## config.mk

```make
export PLATFORM = ihp-sg13g2
export DESIGN_NAME = half_adder
export DESIGN_NICKNAME = d
export VERILOG_FILES = /design/src/rtl/half_adder.sv
export SDC_FILE = /design/constraint.sdc
export NUM_CORES = 1
export LEC_CHECK = 0
export BUFFER_PORTS_ARGS = -buffer_cell sg13g2_buf_2
export CAP_MARGIN = 5
export CORE_AREA = 18 18 81 84
export CTS_CLUSTER_SIZE = 7
export DETAILED_ROUTE_END_ITERATION = 6
export DIE_AREA = 0 0 99 102
export PLACE_DENSITY_LB_ADDON = 0.2
export SLEW_MARGIN = 10
export SYNTH_ARGS = -nofsm -noshare
export SYNTH_HDL_FRONTEND = slang
export SYNTH_SLANG_ARGS = --single-unit
```

## constraint.sdc

```tcl
create_clock -name clk -period 1.7 [get_ports clk]
set_input_delay 0.255 -clock clk [delete_from_list [all_inputs] [get_ports clk]]
set_output_delay 0.255 -clock clk [all_outputs]
set_load 0.02 [all_outputs]
```

## src/rtl/half_adder.sv

```systemverilog
// half_adder: per-lane combinational sum/carry plus registered copy with valid flag and saturating carry-event counter
module half_adder #(
  parameter int WIDTH = 1,
  parameter int CNT_W = 16
) (
  input  logic             clk,
  input  logic             rst,
  input  logic [WIDTH-1:0] a,
  input  logic [WIDTH-1:0] b,
  input  logic             in_valid,
  input  logic             cnt_clr,
  output logic [WIDTH-1:0] sum,
  output logic [WIDTH-1:0] carry,
  output logic [WIDTH-1:0] sum_q,
  output logic [WIDTH-1:0] carry_q,
  output logic             out_valid,
  output logic [CNT_W-1:0] carry_cnt
);
  logic [WIDTH-1:0] sum_d, carry_d;
  logic [CNT_W-1:0] cnt_d;
  assign sum   = a ^ b;
  assign carry = a & b;
  always_comb begin
    sum_d   = in_valid ? sum : sum_q;
    carry_d = in_valid ? carry : carry_q;
    // clear wins over increment; all-ones counter holds instead of wrapping
    cnt_d   = cnt_clr ? '0
            : (in_valid && |carry && !(&carry_cnt)) ? carry_cnt + CNT_W'(1)
            : carry_cnt;
  end
  always_ff @(posedge clk) begin
    if (rst) begin
      sum_q     <= '0;
      carry_q   <= '0;
      out_valid <= 1'b0;
      carry_cnt <= '0;
    end else begin
      sum_q     <= sum_d;
      carry_q   <= carry_d;
      out_valid <= in_valid;
      carry_cnt <= cnt_d;
    end
  end
endmodule

```

## ihp-sg13g2_excerpts/config.mk

```make
# From ihp-sg13g2/config.mk (excerpt)
# The design's config.mk overrides what is set with ?=.
export DONT_USE_CELLS += \
sg13g2_lgcp_1 \
sg13g2_sighold \
sg13g2_slgcp_1 \
sg13g2_dfrbp_2
export CORE_MARGIN ?= 17.5
export PLACE_DENSITY ?= 0.65
export MIN_ROUTING_LAYER    ?= Metal2
export MAX_ROUTING_LAYER    ?= Metal5
```

## ihp-sg13g2_excerpts/tech.lef

```lef
# From ihp-sg13g2/lef/sg13g2_tech.lef (excerpt)
LAYER Metal1
  TYPE ROUTING ;
  DIRECTION HORIZONTAL ;
  PITCH 0.42 ;
  WIDTH 0.16 ;
END Metal1
LAYER Metal2
  TYPE ROUTING ;
  DIRECTION VERTICAL ;
  PITCH 0.48 ;
  WIDTH 0.20 ;
END Metal2
LAYER Metal3
  TYPE ROUTING ;
  DIRECTION HORIZONTAL ;
  PITCH 0.42 ;
  WIDTH 0.20 ;
END Metal3
LAYER Metal4
  TYPE ROUTING ;
  DIRECTION VERTICAL ;
  PITCH 0.48 ;
  WIDTH 0.20 ;
END Metal4
LAYER Metal5
  TYPE ROUTING ;
  DIRECTION HORIZONTAL ;
  PITCH 0.42 ;
  WIDTH 0.20 ;
END Metal5
# From ihp-sg13g2/lef/sg13g2_stdcell.lef (excerpt)
SITE CoreSite
  CLASS CORE ;
  SIZE 0.48 BY 3.78 ;
END CoreSite
```

## ihp-sg13g2_excerpts/setRC.tcl

```tcl
# From ihp-sg13g2/setRC.tcl (excerpt)
# kohm/um and pF/um, for estimates until the routed wires are extracted.
set_layer_rc -layer Metal2 -resistance 2.53519E-03 -capacitance 1.69121E-04
set_layer_rc -layer Metal3 -resistance 1.54329E-03 -capacitance 1.82832E-04
set_layer_rc -layer Metal4 -resistance 6.31424E-04 -capacitance 1.66454E-04
set_layer_rc -layer Metal5 -resistance 6.84051E-04 -capacitance 8.57431E-05
set_wire_rc -signal -resistance 2.07259E-03 -capacitance 1.73072E-04
set_wire_rc -clock -resistance 2.48603E-03 -capacitance 1.44812E-04
```

## ihp-sg13g2_excerpts/cells.lib

```liberty
/* Excerpt of the cell library that the flow read, with its values unchanged. It holds, for a
   selection of cell families, the type with the most instances after synthesis. Some cells of the
   worst setup path after synthesis are included. Some of that path's arcs have their delay table,
   in full. Of an arc's conditions, only those that set its delay on the path are kept. Other cells,
   attributes and tables are omitted. */
/* ihp-sg13g2/lib/sg13g2_stdcell_typ_1p20V_25C.lib */
library (sg13g2_stdcell_typ_1p20V_25C) {
  delay_model : table_lookup;
  capacitive_load_unit (1,pf);
  leakage_power_unit : "1pW";
  time_unit : "1ns";
  voltage_unit : "1V";
  nom_temperature : 25;
  nom_voltage : 1.2;
  operating_conditions (sg13g2_stdcell_typ_1p20V_25C) {
    process : 1;
    temperature : 25;
    voltage : 1.2;
  }
  lu_table_template (TIMING_DELAY_7x7ds1) {
    variable_1 : input_net_transition;
    variable_2 : total_output_net_capacitance;
  }
  cell (sg13g2_a21oi_1) {
    area : 9.072;
    cell_leakage_power : 114.477;
    pin (Y) {
      direction : "output";
      function : "!((A1*A2)+B1)";
      max_capacitance : 0.3;
    }
    pin (A1) {
      direction : "input";
      capacitance : 0.00301392;
    }
    pin (A2) {
      direction : "input";
      capacitance : 0.00304949;
    }
    pin (B1) {
      direction : "input";
      capacitance : 0.00287829;
    }
  }
  cell (sg13g2_dfrbpq_1) {
    area : 48.9888;
    cell_leakage_power : 510.516;
    pin (Q) {
      direction : "output";
      function : "IQ";
      max_capacitance : 0.3;
    }
    pin (CLK) {
      direction : "input";
      capacitance : 0.00276968;
    }
    pin (D) {
      direction : "input";
      capacitance : 0.00141962;
    }
    pin (RESET_B) {
      direction : "input";
      capacitance : 0.00508666;
    }
    ff (IQ,IQN) {
      clear : "RESET_B'";
      clocked_on : "CLK";
      next_state : "D";
    }
  }
  cell (sg13g2_inv_1) {
    area : 5.4432;
    cell_leakage_power : 63.0032;
    pin (Y) {
      direction : "output";
      function : "!(A)";
      max_capacitance : 0.3;
    }
    pin (A) {
      direction : "input";
      capacitance : 0.00286745;
    }
  }
  cell (sg13g2_mux2_1) {
    area : 18.144;
    pin (X) {
      direction : "output";
      function : "(!S*A0)+(S*A1)";
      max_capacitance : 0.3;
      timing () {
        related_pin : "S";
        timing_sense : negative_unate;
        timing_type : combinational;
        when : "(A0 * !A1)";
        cell_rise (TIMING_DELAY_7x7ds1) {
          index_1 ("0.0186, 0.0966, 0.174, 0.3294, 0.6408, 1.263, 2.5074");
          index_2 ("0.001, 0.0234, 0.039, 0.0648, 0.108, 0.18, 0.3");
          values ( \
            "0.115562, 0.184804, 0.228487, 0.300162, 0.420002, 0.619189, 0.950864", \
            "0.148863, 0.218209, 0.261906, 0.333675, 0.453421, 0.652689, 0.984593", \
            "0.169573, 0.238893, 0.282511, 0.354227, 0.473924, 0.673092, 1.00505", \
            "0.198968, 0.268352, 0.312032, 0.383808, 0.503451, 0.702602, 1.03451", \
            "0.239616, 0.309238, 0.352924, 0.424786, 0.544443, 0.743686, 1.07545", \
            "0.291374, 0.361519, 0.405289, 0.477068, 0.596893, 0.796155, 1.12786", \
            "0.354329, 0.426147, 0.46997, 0.541779, 0.661602, 0.861093, 1.19323" \
          );
        }
      }
    }
    pin (A0) {
      direction : "input";
      capacitance : 0.00278055;
    }
    pin (A1) {
      direction : "input";
      capacitance : 0.00288461;
    }
    pin (S) {
      direction : "input";
      capacitance : 0.00505031;
    }
  }
  cell (sg13g2_nand3_1) {
    area : 9.072;
    cell_leakage_power : 87.1848;
    pin (Y) {
      direction : "output";
      function : "!(A*B*C)";
      max_capacitance : 0.3;
      timing () {
        related_pin : "B";
        timing_sense : negative_unate;
        timing_type : combinational;
        cell_fall (TIMING_DELAY_7x7ds1) {
          index_1 ("0.0186, 0.0966, 0.174, 0.3294, 0.6408, 1.263, 2.5074");
          index_2 ("0.001, 0.0234, 0.039, 0.0648, 0.108, 0.18, 0.3");
          values ( \
            "0.0533148, 0.188643, 0.281644, 0.435409, 0.692412, 1.12095, 1.83511", \
            "0.0793009, 0.223065, 0.316535, 0.470481, 0.727995, 1.15692, 1.87092", \
            "0.0964369, 0.254611, 0.349713, 0.504202, 0.761771, 1.19054, 1.9057", \
            "0.119542, 0.308527, 0.411013, 0.569884, 0.82877, 1.25777, 1.97299", \
            "0.151558, 0.395689, 0.514605, 0.689952, 0.960926, 1.39386, 2.10871", \
            "0.19783, 0.52577, 0.675432, 0.886294, 1.19177, 1.65365, 2.38264", \
            "0.268195, 0.709684, 0.911292, 1.18024, 1.55747, 2.09096, 2.88425" \
          );
        }
      }
    }
    pin (A) {
      direction : "input";
      capacitance : 0.00287977;
    }
    pin (B) {
      direction : "input";
      capacitance : 0.00300949;
    }
    pin (C) {
      direction : "input";
      capacitance : 0.00297917;
    }
  }
  cell (sg13g2_nor2_1) {
    area : 7.2576;
    cell_leakage_power : 82.9235;
    pin (Y) {
      direction : "output";
      function : "!(A+B)";
      max_capacitance : 0.3;
    }
    pin (A) {
      direction : "input";
      capacitance : 0.00304068;
    }
    pin (B) {
      direction : "input";
      capacitance : 0.00291906;
    }
  }
}
```

Word level (Yosys, flattened, before mapping):

Index checks and enable logic that the tools add are counted.

* register bits: 19
* latch bits: 0
* RAM bits: 0
* bits in read-only memories: 0
* bits of input ports: 6
* output and inout port bits: 21
* word-level logic and storage cells: 12
* memories: 0

* add/sub/neg operators: 1
* multipliers: 0
* div/mod/pow operators: 0
* $lt $le $gt $ge: 0
* equality and inequality tests: 0
* shift operators: 0
* multiplexer cells: 0
* bitwise logic cells: 2
* reductions and logical operators: 5

Operators with widths (number)
* $add 16x1->16 const B: 1
* $reduce_and 16->1: 1
* $logic_and 1x1->1: 2
* $reduce_or 2->1: 1
* $and 1x1->1: 1
* $logic_not 1->1: 1
* $xor 1x1->1: 1

Depth between registers and ports, before layout:

* word-level depth: 3
* mapped depth: 5
* gate-level depth less buffers: 4

Least setup slack after synthesis:

No wires, ideal clock.

* kind: register to register
* start: reg carry_cnt[4]
* end: reg carry_cnt[8]
* setup time: 118 ps
* arrival: 1009 ps
* data required time: 1582 ps
* setup slack: 573 ps
* stages on the path, launching flop included: 5
* buffers on the path: 0
* clock period less this slack: 1127 ps
* path through: dfrbpq_1 -> nand3_1 -> nor3_2 -> nand4_1 -> mux2_1

* word-level cells in the longest chain between the ends: 3
* elaborated cells between the ends (all ways): 4
* those cells by class: add/sub (1); reduce/logical (3)

RTL lines
* start, declared: RTL line 17 `output logic [CNT_W-1:0] carry_cnt`
* start signal, assigned: RTL line 41 `carry_cnt <= cnt_d;`
* parallel branches: the longest is 3 deep, another holds $add 16x1->16

Parallel ways; which one is timed is not known.
A chain may end at the register's enable or synchronous reset.

Worst setup path after layout:

* start: reg carry_cnt[7]
* end: reg carry_cnt[12]

Same word-level chain as after synthesis.

Use of the excerpt's cells after synthesis:

Cells by type
* dfrbpq_1: number 19, total area 930.8 um^2
* a21oi_1: number 13, total area 117.9 um^2
* nor2_1: number 12, total area 87.1 um^2
* nand3_1: number 9, total area 81.6 um^2
* inv_1: number 7, total area 38.1 um^2
* mux2_1: number 4, total area 72.6 um^2
* other types (20): number 48, total area 504.4 um^2
* total: number 112, total area 1832.5 um^2

Worst setup path after synthesis, arc by arc:

No wires, ideal clock.

* kind: register to register
* launch clock arrival: 0.0000 ns

Arcs
* dfrbpq_1: timing arc CLK -> Q, edge in and out rise -> rise, slew at the input 0.0000 ns, fanout 6, load 0.0354 pF, cell delay 0.2458 ns, arrival at the output 0.2458 ns
* nand3_1: timing arc B -> Y, edge in and out rise -> fall, slew at the input 0.1512 ns, fanout 6, load 0.0205 pF, cell delay 0.2256 ns, arrival at the output 0.4714 ns
* nor3_2: timing arc A -> Y, edge in and out fall -> rise, slew at the input 0.1968 ns, fanout 8, load 0.0237 pF, cell delay 0.2199 ns, arrival at the output 0.6913 ns
* nand4_1: timing arc D -> Y, edge in and out rise -> fall, slew at the input 0.1947 ns, fanout 1, load 0.0050 pF, cell delay 0.1637 ns, arrival at the output 0.8550 ns
* mux2_1: timing arc S -> X, edge in and out fall -> rise, slew at the input 0.1123 ns, fanout 1, load 0.0014 pF, cell delay 0.1543 ns, arrival at the output 1.0093 ns

* arrival: 1.0093 ns
* data required time: 1.5822 ns
* setup slack: 0.5729 ns

==> metrics.txt <==
initial antenna violation count 0; MaxCap Viol Count 0; count of state elements after synthesis 19; largest family of logic cells by synthesized area simple AND/OR/NAND/NOR gates; crit path max fanout 7; Clk pin slew, worst setup/hold paths 0.06 ns; final worst-path cycle share 0.739; Clk pwr share 0.195; Metal3 wire len 1.32 mm; CTS H-tree lvls 2; Worst-Skew Late Latency 0.20 ns; Die Footprint 10100 um^2; top sig layer Metal5; CP startpoint kind flop; r2r startpoint carry_cnt[7]$_SDFFE_PP0P_; post-synth top area share 0.508; Setup Skew 0.00807 ns; Tmin final 1.26 ns; most common cell after layout, fill and taps aside buf_2; distinct cell type count after synthesis 26; DRT Metal2 WL 1.92 mm; sw power 120 uW; Synth area leaders dfrbpq_1, a21oi_1, nor2_1; share of cells above drive strength 1 0.211; Total Routing Usage GR 0.0524; DR WL/cell 20.4 um; DRC viols 0; post-route insts no fill 161; CP startpoint carry_cnt[7]$_SDFFE_PP0P_; Gate power share 0.044; post-synthesis simple-gate area fraction 0.308; most frequent cells in the layout buf_2, dfrbpq_1, tiehi; hold_ws 0.215 ns; status finished clean; setup TNS 0 ns; nets@finish 168; largest net degree at the start of global routing 9; Max Slew Vio Count 0; Final Instance Area 2240 um^2; cell taking the most area after synthesis dfrbpq_1; DP Worst Slack 0.408 ns; Seq/Total Area, Yosys 0.508; gr ovfl total 0; dpl cells 155; Reg power frac 0.761; Setup crit end kind flop; fillers 239; slew margin rel. 0.859; max-fanout violation count 0; Clock Tree Root buf_2; Sinks on Clock Net 19; Final Hold Vio Count 0; Final ANT Viol Nets 0; post-synthesis xor/xnor area fraction 0.00792; RSZ-0062 raised after global routing false; die span in y 102 um; FP Rows 17; Critical Path AT 1.32 ns; Cell Pwr Density 355 nW/um^2; Post-CTS Setup Bufs 0; port buffer count 26; vias in the first global route 910; Worst-Margin Slew 0.353 ns; critical setup path kind flop to flop; post-DP HPWL 2.61 mm; vias 899; area of the core 4010 um^2; routability cong. 0.471; Metal4 routed WL 37 um; routed vias/inst 5.58; Setup Viol. Count Final 0; Hold Buf Count CTS 0; global-route wire length before repair 5.62 mm; TritonCTS Buffers 5; Worst Hold Class primary input to flop; hold_sp rst; Starting DRT DRC Count 86; fmax 796 MHz; area delta synth->final 22.4%; IO Count 27; Post-Synthesis Cells 112; post-synthesis mux area share 0.0396; CTS Buffer Depth 2; Compound-Gate Fraction of Synth Area 0.104; routed wire length 3.29 mm; post-route setup slack 0.444 ns; switch share 0.150; YS warnings 1; Peak VDD IR 3120 uV; width of the die 99 um; Avg Synthesized Cell Area 16.4 um^2; drt first pass iters 5; reported leakage power 116 nW; Starting Density 0.457; dpl cell area 2190 um^2; CTS tree done; Tapcells 0; Worst Path Required 1.76 ns; Pint 677 uW; mapped cell area 1830 um^2; ant diodes 0; PostCTS Resize Cnt 0
## power by group through the flow
stage,registers (mW),clock network (mW),logic [mW]
after floorplan,0.619,0,0.0166
after global placement,0.616,0,0.0343
after detailed placement,0.616,0,0.0349
after CTS,0.606,0.162,0.0350
after global routing,0.605,0.180,0.0392
final,0.606,0.155,0.0352
## final cells by class
cell class / count / area [um^2] / area share
Tie cell: 19 / 138 / 0.0615
Clock inverter: 1 / 5.44 / 0.00243
Inverter: 7 / 38.1 / 0.0170
Multi-Input combinational cell: 83 / 842 / 0.375
Timing Repair Buffer: 27 / 243 / 0.108
Clock buffer: 5 / 45.4 / 0.0202
Sequential cell: 19 / 931 / 0.415
## cells in the mapped netlist, drive strengths merged
library cell / number
or3: 2
nand3b: 1
and3: 1
and4: 3
nand3: 9
xor2: 1
nor2: 12
mux2: 4
a21oi: 13
or2: 1
inv: 7
tiehi: 1
a221oi: 1
nor3: 8
nand4: 6
nor2b: 3
o21ai: 5
buf: 2
dfrbpq: 19
nor4: 3
and2: 6
nand2: 2
a21o: 1
nand2b: 1
## through the flow
stage               utilization  total power, mW
floorplan                     -            0.635
global placement          0.547            0.651
detailed placement        0.547            0.651
CTS                       0.559            0.803
global route              0.559            0.824
finish                    0.559            0.797
## cell families after synthesis
group | count (synthesis)
muxes | 4
buffers and inverters | 9
AOI/OAI and AO/OA | 20
DFF | 19
xor gates and xnor gates | 1
and+or+nand+nor | 58
other | 1
## final timing paths
path                           endpoint  slack (ns)  cells after the start
min                carry_q$_SDFFE_PP0P_        0.21                      2
max          carry_cnt[12]$_SDFFE_PP0P_        0.44                      4
max reg2reg  carry_cnt[12]$_SDFFE_PP0P_        0.44                      4
min reg2reg        carry_q$_SDFFE_PP0P_        0.31                      2
## sequential cells by signal (all words and copies together), names as in the netlist
name,cells
carry_cnt,16
carry_q,1
out_valid,1
sum_q,1
## critical path, stage by stage (launching register included)
cell and delay [ns]:
dfrbpq_1 0.24, nand4_1 0.34, nor4_1 0.32, a21oi_1 0.13, nor3_1 0.08
## metal layers
metal | vias to the layer above | track usage
Metal5 | - | 0
Metal4 | 3 | 0
Metal3 | 12 | 0.0777
Metal2 | 386 | 0.138
Metal1 | 498 | -
Power figures use the tool's default switching activity.
